## src/rtl/hex_word_if.sv

```systemverilog
// Word bus of the hex line receiver: serial input plus decoded word/status.
// master = receiver side, slave = host/consumer side.
interface hex_word_if;
  logic        RxD;
  logic [31:0] value;
  logic        value_valid;
  logic [3:0]  digit_cnt;
  logic        char_err;
  logic        frame_err;
  logic        busy;

  modport master (
    input  RxD,
    output value, value_valid, digit_cnt,
    output char_err, frame_err, busy
  );

  modport slave (
    output RxD,
    input  value, value_valid, digit_cnt,
    input  char_err, frame_err, busy
  );
endinterface

```

## src/rtl/hex_word_rx.sv

```systemverilog
// 8N1 UART receiver feeding an ASCII hex line parser.
// Up to 8 hex digits per LF-terminated line become a 32-bit word.
module hex_word_rx #(
  parameter int CLK_FREQ = 50_000_000,
  parameter int BAUD     = 115_200
) (
  input  logic       clk,
  input  logic       RST,
  hex_word_if.master bus
);

  localparam int BIT_TICKS  = CLK_FREQ / BAUD;
  localparam int HALF_TICKS = BIT_TICKS / 2;
  localparam int CW = $clog2(BIT_TICKS + 1);
  localparam logic [CW-1:0] BIT_END  = CW'(BIT_TICKS - 1);
  localparam logic [CW-1:0] HALF_END = CW'(HALF_TICKS - 1);

  typedef enum logic [1:0] {
    IDLE, START, DATA, STOP
  } state_t;

  state_t        state;
  logic [1:0]    sync;
  logic          rxd_s;
  logic [CW-1:0] cnt;
  logic [2:0]    bit_idx;
  logic [7:0]    shift;
  logic          byte_rdy;
  logic          ferr;

  logic [31:0] acc;
  logic [3:0]  digits;
  logic        drop;
  logic [31:0] value_q;
  logic        vv_q;
  logic        cerr_q;
  logic        is_hex;
  logic [3:0]  nib;

  assign rxd_s = sync[1];

  always_ff @(posedge clk or negedge RST) begin
    if (!RST) sync <= 2'b11;
    else      sync <= {sync[0], bus.RxD};
  end

  always_ff @(posedge clk or negedge RST) begin
    if (!RST) begin
      state    <= IDLE;
      cnt      <= '0;
      bit_idx  <= '0;
      shift    <= '0;
      byte_rdy <= 1'b0;
      ferr     <= 1'b0;
    end else begin
      byte_rdy <= 1'b0;
      ferr     <= 1'b0;
      unique case (state)
        IDLE: begin
          if (!rxd_s) begin
            state <= START;
            cnt   <= '0;
          end
        end
        START: begin
          if (cnt == HALF_END) begin
            cnt <= '0;
            if (!rxd_s) begin
              state   <= DATA;
              bit_idx <= '0;
            end else begin
              state <= IDLE;
            end
          end else begin
            cnt <= cnt + 1'b1;
          end
        end
        DATA: begin
          if (cnt == BIT_END) begin
            cnt            <= '0;
            shift[bit_idx] <= rxd_s;
            if (bit_idx == 3'd7) state <= STOP;
            else bit_idx <= bit_idx + 1'b1;
          end else begin
            cnt <= cnt + 1'b1;
          end
        end
        STOP: begin
          if (cnt == BIT_END) begin
            cnt   <= '0;
            state <= IDLE;
            if (rxd_s) byte_rdy <= 1'b1;
            else       ferr     <= 1'b1;
          end else begin
            cnt <= cnt + 1'b1;
          end
        end
        default: state <= IDLE;
      endcase
    end
  end

  // Letters a-f/A-F share low nibbles 1..6, so +9 yields 10..15.
  always_comb begin
    is_hex = 1'b0;
    nib    = shift[3:0];
    unique case (1'b1)
      (shift >= 8'h30 && shift <= 8'h39): is_hex = 1'b1;
      (shift >= 8'h41 && shift <= 8'h46),
      (shift >= 8'h61 && shift <= 8'h66): begin
        is_hex = 1'b1;
        nib    = shift[3:0] + 4'd9;
      end
      default: is_hex = 1'b0;
    endcase
  end

  always_ff @(posedge clk or negedge RST) begin
    if (!RST) begin
      acc     <= '0;
      digits  <= '0;
      drop    <= 1'b0;
      value_q <= '0;
      vv_q    <= 1'b0;
      cerr_q  <= 1'b0;
    end else begin
      vv_q   <= 1'b0;
      cerr_q <= 1'b0;
      if (ferr) begin
        drop <= 1'b1;
      end else if (byte_rdy) begin
        if (is_hex) begin
          if (!drop) begin
            if (digits == 4'd8) begin
              cerr_q <= 1'b1;
              drop   <= 1'b1;
            end else begin
              acc    <= {acc[27:0], nib};
              digits <= digits + 1'b1;
            end
          end
        end else if (shift == 8'h0D) begin
          drop <= drop;
        end else if (shift == 8'h0A) begin
          if (!drop && digits != 4'd0) begin
            value_q <= acc;
            vv_q    <= 1'b1;
          end
          acc    <= '0;
          digits <= '0;
          drop   <= 1'b0;
        end else begin
          cerr_q <= 1'b1;
          drop   <= 1'b1;
        end
      end
    end
  end

  assign bus.value       = value_q;
  assign bus.value_valid = vv_q;
  assign bus.digit_cnt   = digits;
  assign bus.char_err    = cerr_q;
  assign bus.frame_err   = ferr;
  assign bus.busy        = (state != IDLE);

endmodule

```

## src/flat_wrapper.sv

```systemverilog
// flat-port wrapper written by rule: the top's interface ports become plain ports
module hex_word_rx_flat 
#(
  parameter int CLK_FREQ = 50_000_000,
  parameter int BAUD     = 115_200
)
  (clk, RST, bus_RxD, bus_value, bus_value_valid, bus_digit_cnt, bus_char_err, bus_frame_err, bus_busy);
  hex_word_if bus_i ();
  input  logic clk;
  input  logic RST;
  input wire logic [$bits(bus_i.RxD)-1:0] bus_RxD;
  output wire logic [$bits(bus_i.value)-1:0] bus_value;
  output wire logic [$bits(bus_i.value_valid)-1:0] bus_value_valid;
  output wire logic [$bits(bus_i.digit_cnt)-1:0] bus_digit_cnt;
  output wire logic [$bits(bus_i.char_err)-1:0] bus_char_err;
  output wire logic [$bits(bus_i.frame_err)-1:0] bus_frame_err;
  output wire logic [$bits(bus_i.busy)-1:0] bus_busy;
  assign bus_i.RxD = bus_RxD;
  assign bus_value = bus_i.value;
  assign bus_value_valid = bus_i.value_valid;
  assign bus_digit_cnt = bus_i.digit_cnt;
  assign bus_char_err = bus_i.char_err;
  assign bus_frame_err = bus_i.frame_err;
  assign bus_busy = bus_i.busy;
  hex_word_rx #(.CLK_FREQ(CLK_FREQ), .BAUD(BAUD)) u_core (.clk(clk), .RST(RST), .bus(bus_i));
endmodule
```

## config.mk

```make
export PLATFORM = ihp-sg13g2
export DESIGN_NAME = hex_word_rx_flat
export DESIGN_NICKNAME = d
export VERILOG_FILES = /design/src/rtl/hex_word_if.sv /design/src/rtl/hex_word_rx.sv /design/src/flat_wrapper.sv
export SDC_FILE = /design/constraint.sdc
export NUM_CORES = 1
export LEC_CHECK = 0
export ABC_AREA = 1
export BUFFER_PORTS_ARGS = -buffer_cell sg13g2_buf_2
export CAP_MARGIN = 20
export CORE_MARGIN = 20
export CORE_UTILIZATION = 40
export CTS_BUF_LIST = sg13g2_buf_4
export CTS_CLUSTER_SIZE = 4
export DETAILED_ROUTE_END_ITERATION = 16
export GPL_TIMING_DRIVEN = 0
export PLACE_DENSITY = 0.65
export SLEW_MARGIN = 15
export SYNTH_ARGS = -nofsm -noshare
export SYNTH_HDL_FRONTEND = slang
export SYNTH_SLANG_ARGS = --single-unit
```

## constraint.sdc

```tcl
create_clock -name clk -period 2.4 [get_ports clk]
set_input_delay 0 -clock clk [delete_from_list [all_inputs] [get_ports clk]]
set_output_delay 0 -clock clk [all_outputs]
set_load 0.1 [all_outputs]
```

==> impl_summary.log, run 1 <==
INFO  metric result_of_the_run = finished, violations left
INFO  metric failed_checks = fanout limit
INFO  metric syn_inst = ~550
INFO  metric hold_ws = between 0.15 and 0.2 ns
INFO  metric timing.rr.start = u_core.shift[0]
INFO  metric cts-htree-levels = 4
INFO  metric final_net_count = approximately 650
INFO  metric synth_common_cells = dfrbpq_1 (97), nand2_2 (94), nor2_1 (90)
INFO  metric clkSinkCount = just under 100
INFO  metric fillers = ~1300
INFO  metric design.core.area = 0.02130 mm2
INFO  metric floorplan.die_area = between 0.03 and 0.04 mm2
INFO  metric initial_utilization = 41.57%
INFO  metric cpLargestDelayFamily = buffers and inverters
INFO  metric timing.critical_path.slowest_cell_delay = approximately 0.29 ns
INFO  metric remaining_drc_errors = 0
INFO  metric max_freq = around 540 MHz
INFO  metric cts_tree = built
INFO  metric final_hold_violation_count = 0
INFO  metric post_synthesis_area_per_instance = ~16 um2
INFO  metric floorplan.die.height = 188.8 um
INFO  metric timing.critical_path.from_type = flop
INFO  metric data_required_time_at_the_worst_endpoint = between 2 and 3 ns
INFO  metric maxSlewHeadroom = 85.73%
INFO  metric worst-slew-pin-transition = 0.3578 ns
INFO  metric synth_top_cell_by_area = dfrbpq_1
INFO  metric synth_flop_cell = dfrbpq_1
INFO  metric synth.net_count = 550
INFO  metric netlist_top_cells_area = dfrbpq_1 (54%), nand2_2 (12%), nor2_1 (7.4%)
INFO  metric placement.cell_area = roughly 0.0095 mm2
INFO  metric final_min_period_over_clock_period = roughly 77%
INFO  metric number_of_max_cap_violations = 0
INFO  metric dp_hpwl = around 12 mm
INFO  metric dr_total_vias = around 3700
INFO  metric yosysMostFrequentCell = dfrbpq_1
INFO  metric rows = 38
INFO  metric antenna_found_initial = 0
INFO  metric worst-setup-path-type = flop to flop
INFO  metric worstPathMaxFanout = 8
INFO  metric cts_made_buffers = 17
INFO  metric endpoint = u_core.acc[26]
INFO  metric cts-root-to-sink-buffers = 2
INFO  metric reg2reg_depth = 12
INFO  metric synth-seq-cells = 97
INFO  metric pin_count_of_the_biggest_net_entering_global_routing = 17
INFO  metric path_cells = inv_1 -> nand2_1 -> nand3_1 -> nand3_1 -> nand2_1 -> nor2b_2 -> buf_8 -> buf_1 -> buf_16 -> buf_1 -> nand2_2 -> nand2_2
INFO  metric grt_pass1_vias = between 3000 and 4000
INFO  metric critical_path.reg2reg.endpoint = u_core.acc[26]
INFO  metric crit_startpoint = u_core.shift[0]
INFO  metric cp.depth = 12
INFO  metric route.detailed.vias_per_inst = 5.619
INFO  metric syn_area = 0.008856 mm2
INFO  metric grt_pass1_wl = between 20 and 25 mm
INFO  metric min_path_type = input pin to flop
INFO  metric tapCellCount = 0
INFO  metric cp_data_arrival_time = about 2 ns
INFO  metric layout-drive-gt1-share = 27.59%
INFO  metric cts.repair_timing.setup_buffer_count = 0
INFO  metric clock_latency = approximately 0.29 ns
INFO  metric synth_cell_type_count = 25
INFO  metric totalWireLength = roughly 15 mm
INFO  metric fin_area = 0.009829 mm2
INFO  metric cts-root-buf = buf_4
INFO  metric buffers_inverters_on_critical_path = 5
INFO  metric reg2reg_slack = between 0.5 and 0.6 ns
INFO  metric detailed_router_s_first_iteration_violation_count = 172
INFO  metric gp_routability_congestion = 0.4725
INFO  metric clk_transition_reported_paths = ~0.050 ns
INFO  metric unrepaired_setup_endpoints_after_global_routing = no
INFO  metric ioPinCount = 43
INFO  metric synthToLayoutAreaGrowth = 10.98%
INFO  metric detail_route.wl_per_cell = roughly 23 um
INFO  metric ir_worst_vdd = between 3000 and 4000 uV
INFO  metric synth.yosys.seq_area_share = between 50% and 60%
INFO  metric worst_clock_skew = 0.008726 ns
INFO  metric route.antenna.remaining_nets = 0
INFO  metric p_per_area = between 300 and 400 mW/mm2
INFO  metric ant_cells = 0
INFO  metric grt.overflow.total = 0
INFO  metric critPathCaptureType = flop
INFO  metric detailedRoute.firstPassIterationCount = 4
INFO  metric drv_fanout = 1
INFO  metric setup_violations = 0
INFO  metric power.leakage = approximately 760 nW
INFO  metric highest_delay_cell_along_the_critical_path = buf_1
INFO  metric setup-tns-final = 0 ns
INFO  metric share_of_yosys_cell_area_claimed_by_the_top_area_cell_type = a little over half
INFO  metric maxSlewViolCount = 0
INFO  metric buffer_ports.inserted = between 40 and 50
INFO  metric grt.total_usage = 5.863%
INFO  metric yosys_warnings = 1
INFO  metric die_w = about 190 um
INFO  metric min_period = roughly 1.8 ns
[timing repair]
action | in CTS | in global routing
hold endpoints to repair | 1 | 0
hold buffers | 1 | 0
gates resized for setup | 0 | 0
[layout make-up]
cell class	instances	area (um2)	area share (%)
sequential	97	4752	48.35
multi-input combinational	367	3302	33.60
timing repair buffer	77	644.1	6.553
buffer	21	444.5	4.523
inverter	62	357.4	3.637
clock buffer	17	246.8	2.511
clock inverter	15	81.65	0.8307
[stage by stage]
stage	util, %	setup slack (ns)	power, mW	instances
finish	46.13	0.5509	3.156	656
global placement	43.36	0.9179	2.532	589
CTS	46.13	0.5126	3.173	656
floorplan	-	0.9396	2.469	547
global route	46.13	0.3465	3.267	656
detailed placement	44.52	0.5329	2.547	623
[sequential cells by signal, indices dropped and copies added, names as in the netlist]
signal / count
u_core.sync: 2
u_core.cnt: 9
u_core.shift: 8
u_core.bus.frame_err: 1
u_core.acc: 32
u_core.state: 2
u_core.drop: 1
u_core.bus.value_valid: 1
u_core.byte_rdy: 1
u_core.bus.digit_cnt: 4
u_core.bus.char_err: 1
u_core.bit_idx: 3
u_core.bus.value: 32
[worst reg2reg max path, stage by stage, from the launching register on]
cell      delay, ns
dfrbpq_1       0.23
inv_1          0.10
nand2_1        0.07
nand3_1        0.18
nand3_1        0.12
nand2_1        0.08
nor2b_2        0.07
buf_8          0.09
buf_1          0.29
buf_16         0.16
buf_1          0.22
nand2_2        0.11
nand2_2        0.04
[routing by layer]
layer / vias up / GRT usage (%) / wire length [um]
Metal2: 1658 / 15.08 / 8456
Metal4: 0 / 0.1740 / 219
Metal5: - / 0 / 0
Metal3: 37 / 8.925 / 6274
Metal1: 1991 / - / -
[report_power, final]
group / internal (mW) / switching [mW] / total (mW)
combinational: 0.0734 / 0.181 / 0.254
clock: 0.278 / 0.364 / 0.643
sequential: 2.24 / 0.0240 / 2.26
total: 2.59 / 0.569 / 3.16
[placed cells by master (no fill, tap or decap)]
master         count
a21oi_1           43
buf_1             36
buf_16             6
buf_2             51
buf_4             19
buf_8              2
dfrbpq_1          97
dlygate4sd3_1      1
inv_1             72
inv_2              2
inv_4              3
mux2_1             4
nand2_1           69
nand2_2           94
nand2b_1           5
nand3_1           15
nand3b_1           2
nand4_1            3
nor2_1            90
nor2_2             3
nor2b_1            5
nor2b_2            1
nor3_1            12
nor4_1             3
o21ai_1           13
xnor2_1            5
[kinds of logic after synthesis]
logic type	synth area share [%]
buffers and inverters	9.056
AO/OA/AOI/OAI	5.737
AND/OR/NAND/NOR	29.91
multiplexers	0.8195
flip-flops	53.66
XOR/XNOR	0.8195
[worst min-delay path by stage]
stage / endpoint / startpoint / depth (start not counted) / slack [ns]
3_3_place_gp: u_core.sync[0] / bus_RxD / 2 / 0.12
3_5_place_dp: u_core.sync[0] / bus_RxD / 2 / 0.12
4_1_cts: u_core.sync[0] / bus_RxD / 3 / 0.16
2_1_floorplan: u_core.sync[0] / bus_RxD / 1 / 0.05
6_report: u_core.sync[0] / bus_RxD / 3 / 0.17
5_1_grt: u_core.sync[0] / bus_RxD / 3 / 0.14
(Power assumes the default switching activity.)
==> run 2, diff against run 1 <==
ABC_AREA = 0   (was 1)
clock period = 1.85 ns   (was 2.4 ns; I/O delays follow)
==> impl_summary.log, run 2 <==
INFO  metric result_of_the_run = finished, violations left
INFO  metric failed_checks = fanout limit
INFO  metric post_synthesis_area_per_instance = between 15 and 20 um2
INFO  metric timing.rr.start = u_core.shift[2]
INFO  metric layout-drive-gt1-share = approximately 16%
INFO  metric grt_pass1_wl = 22.22 mm
INFO  metric reg2reg_slack = between 0.1 and 0.15 ns
INFO  metric p_per_area = 439.3 mW/mm2
INFO  metric netlist_top_cells_area = dfrbpq_1 (59%), mux2_1 (9.8%), a21o_1 (5.3%)
INFO  metric floorplan.die.height = between 150 and 200 um
INFO  metric buffer_ports.inserted = 42
INFO  metric initial_utilization = approximately two fifths
INFO  metric seq_area = between 0.004 and 0.005 mm2
INFO  metric setup-tns-final = 0 ns
INFO  metric gp_routability_congestion = slightly below 0.5
INFO  metric share_of_yosys_cell_area_claimed_by_the_top_area_cell_type = roughly 59%
INFO  metric yosysMostFrequentCell = dfrbpq_1
INFO  metric dr_total_vias = around 3300
INFO  metric yosys_warnings = 1
INFO  metric synth-seq-cells = 97
INFO  metric cts-htree-levels = 4
INFO  metric antenna_found_initial = 0
INFO  metric syn_area = about 0.008 mm2
INFO  metric synth_cell_type_count = 30
INFO  metric timing.critical_path.from_type = flop
INFO  metric critPathCaptureType = flop
INFO  metric wl_metal2 = 7.349 mm
INFO  metric ant_cells = 0
INFO  metric detailed_router_s_first_iteration_violation_count = 120
INFO  metric dp_hpwl = 10.43 mm
INFO  metric reg2reg_depth = 11
INFO  metric totalWireLength = 13.78 mm
INFO  metric grt_pass1_vias = between 3000 and 4000
INFO  metric layout_commonest_cell = dfrbpq_1
INFO  metric grt.overflow.total = 0
INFO  metric cts_tree = built
INFO  metric metal3_routed_wirelength = 6.029 mm
INFO  metric route.antenna.remaining_nets = 0
INFO  metric ir_worst_vdd = roughly 4000 uV
INFO  metric power.leakage = a little under 700 nW
INFO  metric clk_transition_reported_paths = ~0.060 ns
INFO  metric setup_violations = 0
INFO  metric maxUsedRoutingLayer = Metal4
INFO  metric ioPinCount = 43
INFO  metric area_occupied_by_multi_input_gates = 0.002872 mm2
INFO  metric synth_flop_cell = dfrbpq_1
INFO  metric cts-root-to-sink-buffers = 2
INFO  metric post-route-util = between 40% and 50%
INFO  metric final_hold_violation_count = 0
INFO  metric number_of_max_cap_violations = 0
INFO  metric design.core.area = between 0.015 and 0.02 mm2
INFO  metric worst-slew-pin-transition = around 0.37 ns
INFO  metric maxSlewViolCount = 0
INFO  metric floorplan.die_area = 0.03328 mm2
INFO  metric cts-root-buf = buf_4
INFO  metric cp_data_arrival_time = ~1.9 ns
INFO  metric synthToLayoutAreaGrowth = 12.34%
INFO  metric remaining_drc_errors = 0
INFO  metric cts.repair_timing.setup_buffer_count = 0
INFO  metric final_net_count = between 500 and 600
INFO  metric drv_fanout = 1
INFO  metric routed-wl-metal4 = 401 um
INFO  metric max_freq = about 580 MHz
INFO  metric min_period = 1.713 ns
INFO  metric grt.total_usage = between 5 and 6%
INFO  metric fillers = 1132
INFO  metric tapCellCount = 0
INFO  metric critical_path.reg2reg.endpoint = u_core.acc[4]
INFO  metric min_path_type = input pin to asynchronous set/reset pin
INFO  metric clkSinkCount = slightly below 100
INFO  metric hold_ws = 0.07063 ns
INFO  metric synth_top_cell_by_area = dfrbpq_1
INFO  metric synth_common_cells = dfrbpq_1 (97), inv_1 (45), mux2_1 (44)
INFO  metric clock_latency = between 0.2 and 0.3 ns
INFO  metric worstPathMaxFanout = 8
INFO  metric worst-setup-path-type = flop to flop
INFO  metric rows = 36
INFO  metric final_min_period_over_clock_period = about 93%
INFO  metric data_required_time_at_the_worst_endpoint = 2.03 ns
INFO  metric route.detailed.vias_per_inst = 6.237
INFO  metric cts_made_buffers = 17
INFO  metric detail_route.wl_per_cell = 26.35 um
INFO  metric synth.yosys.seq_area_share = approximately 59%
INFO  metric worst_clock_skew = 0.01019 ns
INFO  metric syn_inst = about 410
INFO  metric unrepaired_setup_endpoints_after_global_routing = no
INFO  metric detailedRoute.firstPassIterationCount = 4
INFO  metric maxSlewHeadroom = a little under nine tenths
INFO  metric layout.cells.most_common_list = dfrbpq_1 (97), inv_1 (60), buf_2 (54), mux2_1 (44)
INFO  metric die_w = approximately 180 um
INFO  metric pin_count_of_the_biggest_net_entering_global_routing = 17
INFO  metric synth.net_count = about 420
## run 2: logic make-up after synthesis
family | Yosys count | share of synthesized area [%]
AOI/OAI and AO/OA | 58 | 8.318
xor gates and xnor gates | 8 | 1.431
buffers and inverters | 67 | 6.172
DFF | 97 | 58.56
muxes | 44 | 9.839
and+or+nand+nor | 138 | 15.68
## run 2: how the worst max path moves through the flow
stage / start / endpoint / depth (start not counted) / slack (ns)
floorplan: u_core.bus.digit_cnt[0] / u_core.bus.digit_cnt[0] / 7 / 0.48
global placement: RST / u_core.bus.value[30] / 1 / 0.39
detailed placement: u_core.shift[1] / u_core.acc[28] / 11 / 0.08
CTS: u_core.shift[2] / u_core.acc[25] / 11 / 0.06
global route: u_core.shift[2] / u_core.acc[30] / 11 / 0.03
finish: u_core.shift[2] / u_core.acc[4] / 11 / 0.14
## run 2: layer usage
layer   vias to the layer above  global-route usage [%]
Metal1                     1704                       -
Metal2                     1475                   14.87
Metal3                       83                   8.822
Metal4                        0                 0.06736
Metal5                        -                       0
## run 2: area by class of cell
| cell class | instances | area share [%] |
|---|---|---|
| sequential | 97 | 52.13 |
| multi-input combinational | 248 | 31.51 |
| inverter | 45 | 2.687 |
| clock inverter | 15 | 0.8957 |
| buffer | 22 | 2.807 |
| timing repair buffer | 79 | 7.265 |
| clock buffer | 17 | 2.707 |
## run 2: per-stage QoR
step           worst slack [ns]  cells  total power [mW]  cell area (um2)
3_3_place_gp             0.3854    454             3.181             8495
2_1_floorplan            0.4830    412             3.113             8114
3_5_place_dp            0.08317    490             3.202             8756
4_1_cts                 0.05936    523             4.033             9101
5_1_grt                 0.03465    523             4.124             9116
6_report                 0.1369    523             4.004             9116
## run 2: worst max-delay path, cell delays in order (launching register included)
cell      delay, ns
dfrbpq_1       0.19
buf_2          0.09
buf_1          0.13
nor3_1         0.19
nor4_2         0.08
o21ai_1        0.12
buf_2          0.12
buf_1          0.17
buf_2          0.13
buf_1          0.19
nor3_1         0.07
a21o_1         0.11
## run 2: repair_timing
item	CTS	global route
hold buffers	1	0
hold endpoints to repair	1	0
gates resized for setup	0	3
setup endpoints to repair	0	24
## run 2: power by group
part	internal [mW]	switching [mW]
sequential	2.89	0.0237
combinational	0.0816	0.167
clock	0.361	0.485
total	3.33	0.676
==> run 3, diff against run 2 <==
CORE_UTILIZATION = 45   (was 40)
GPL_ROUTABILITY_DRIVEN = 0   (was unset)
PLACE_DENSITY = 0.71   (was 0.65)
==> impl_summary.log, run 3 (synthesis results as in run 2) <==
INFO  metric crit_top_cell = buf_2
INFO  metric tapCellCount = 0
INFO  metric final_min_period_over_clock_period = 90.12%
INFO  metric remaining_drc_errors = 0
INFO  metric min_path_type = input pin to flop
INFO  metric worst-slew-pin-transition = 0.3413 ns
INFO  metric buffers_inverters_on_critical_path = 6
INFO  metric number_of_max_cap_violations = 0
INFO  metric grt.total_usage = under 10%
INFO  metric cts_tree = built
INFO  metric floorplan.die_area = 0.03037 mm2
INFO  metric path_cells = buf_2 -> buf_1 -> nand3b_1 -> or4_1 -> nand3b_1 -> buf_2 -> buf_2 -> buf_1 -> buf_2 -> nor3_1 -> a21o_1
INFO  metric totalWireLength = approximately 14 mm
INFO  metric dp_hpwl = a little over 10 mm
INFO  metric detailedRoute.firstPassIterationCount = 4
INFO  metric die_w = approximately 170 um
INFO  metric clk_transition_reported_paths = ~0.05 ns
INFO  metric final_critical_path_setup_slack = around 0.18 ns
INFO  metric cts-htree-levels = 4
INFO  metric worst_clock_skew = 0.006792 ns
INFO  metric dr_total_vias = around 3300
INFO  metric maxSlewViolCount = 0
INFO  metric worst-setup-path-type = flop to flop
INFO  metric synthToLayoutAreaGrowth = 12.57%
INFO  metric max_freq = approximately 600 MHz
INFO  metric power.leakage = between 500 and 600 nW
INFO  metric antenna_found_initial = 0
INFO  metric setup-tns-final = 0 ns
INFO  metric final_hold_violation_count = 0
INFO  metric critPathCaptureType = flop
INFO  metric ant_cells = 0
INFO  metric timing.critical_path.slowest_cell_delay = approximately 0.19 ns
INFO  metric cts-root-to-sink-buffers = 2
INFO  metric initial_utilization = 47.14%
INFO  metric detail_route.wl_per_cell = around 26 um
INFO  metric route.antenna.remaining_nets = 0
INFO  metric maxSlewHeadroom = 86.39%
INFO  metric worstPathMaxFanout = 8
INFO  metric clkSinkCount = 97
INFO  metric result_of_the_run = finished, violations left
INFO  metric min_period = around 1.7 ns
INFO  metric groute.layer.metal4.usage = less than 1%
INFO  metric rows = 34
INFO  metric pin_count_of_the_biggest_net_entering_global_routing = 17
INFO  metric layout-drive-gt1-share = approximately 16%
INFO  metric ioPinCount = 43
INFO  metric post-route-util = between 50% and 60%
INFO  metric setup_violations = 0
INFO  metric hold_ws = 0.1693 ns
INFO  metric buffer_ports.inserted = 42
INFO  metric grt_pass1_vias = 3416
INFO  metric place_ws = approximately 0.096 ns
INFO  metric clock_latency = about 0.29 ns
INFO  metric layout_commonest_cell = dfrbpq_1
INFO  metric grt_util_metal3 = 9.522%
INFO  metric grt_pass1_wl = approximately 22 mm
INFO  metric highest_delay_cell_along_the_critical_path = dfrbpq_1
INFO  metric cpLargestDelayFamily = buffers and inverters
INFO  metric groute.layer.metal2.usage = 15.58%
INFO  metric p_per_area = about 440 mW/mm2
INFO  metric data_required_time_at_the_worst_endpoint = 2.02 ns
INFO  metric drv_fanout = 1
INFO  metric cts.repair_timing.setup_buffer_count = 0
INFO  metric final_net_count = a little over 500
INFO  metric failed_checks = fanout limit
INFO  metric route.detailed.vias_per_inst = between 6 and 7
INFO  metric cp_data_arrival_time = around 1.8 ns
INFO  metric grt.overflow.total = 0
INFO  metric design.core.area = about 0.017 mm2
INFO  metric timing.critical_path.from_type = flop
INFO  metric unrepaired_setup_endpoints_after_global_routing = no
INFO  metric detailed_router_s_first_iteration_violation_count = approximately 130
INFO  metric layout.cells.most_common_list = dfrbpq_1 (97), inv_1 (60), buf_2 (56), mux2_1 (44)
INFO  metric floorplan.die.height = 174.3 um
INFO  metric cts_made_buffers = 17
INFO  metric cts-root-buf = buf_4
INFO  metric ir_worst_vdd = about 5200 uV
INFO  metric globalRoute.busiestLayer = Metal2
-- run 3: final cells by class --
type | instances | area [um2]
Buffer | 22 | 255.8
Fill cell | 943 | 8078
Sequential cell | 97 | 4752
Clock inverter | 15 | 81.65
Clock buffer | 17 | 246.8
Inverter | 45 | 244.9
Multi-Input combinational cell | 248 | 2879
Timing Repair Buffer | 80 | 673.1
-- run 3: final timing paths --
path                            startpoint              endpoint  slack [ns]  depth (start not counted)
setup / recovery           u_core.shift[1]        u_core.acc[23]        0.18                         11
hold / removal                     bus_RxD        u_core.sync[0]        0.17                          3
setup reg to reg           u_core.shift[1]        u_core.acc[23]        0.18                         11
hold reg to reg             u_core.sync[0]        u_core.sync[1]        0.20                          0
max in group asynchronous              RST        u_core.acc[29]        1.05                          5
min in group asynchronous              RST  u_core.bus.value[19]        0.21                          3
-- run 3: tightest hold or removal path: stages --
cell           delay [ns]
dlygate4sd3_1        0.34
buf_2                0.07
inv_1                0.02
-- run 3: timing repair --
item | in CTS | in global routing
hold buffers | 1 | 0
setup endpoints to repair | 0 | 28
endpoints found under the hold margin | 1 | 0
resized for setup | 0 | 6
-- run 3: metrics by stage --
| stage | power [mW] | cells | instance area (um2) |
|---|---|---|---|
| final | 4.000 | 524 | 9134 |
| after global routing | 4.115 | 524 | 9134 |
| after CTS | 4.020 | 524 | 9108 |
| after detailed placement | 3.198 | 491 | 8764 |
| after global placement | 3.181 | 454 | 8495 |
| after floorplan | 3.113 | 412 | 8114 |
-- run 3: report_power, final --
group	total [mW]	switching (mW)	internal, mW
registers	2.91	0.0235	2.89
clock network	0.842	0.481	0.361
logic	0.249	0.167	0.0819
total	4.00	0.672	3.33
-- run 3: per-layer routing --
| metal | part of all wire [%] | wire, um |
|---|---|---|
| Metal5 | 0 | 0 |
| Metal4 | 3.7 | 499 |
| Metal3 | 43 | 5775 |
| Metal2 | 54 | 7273 |
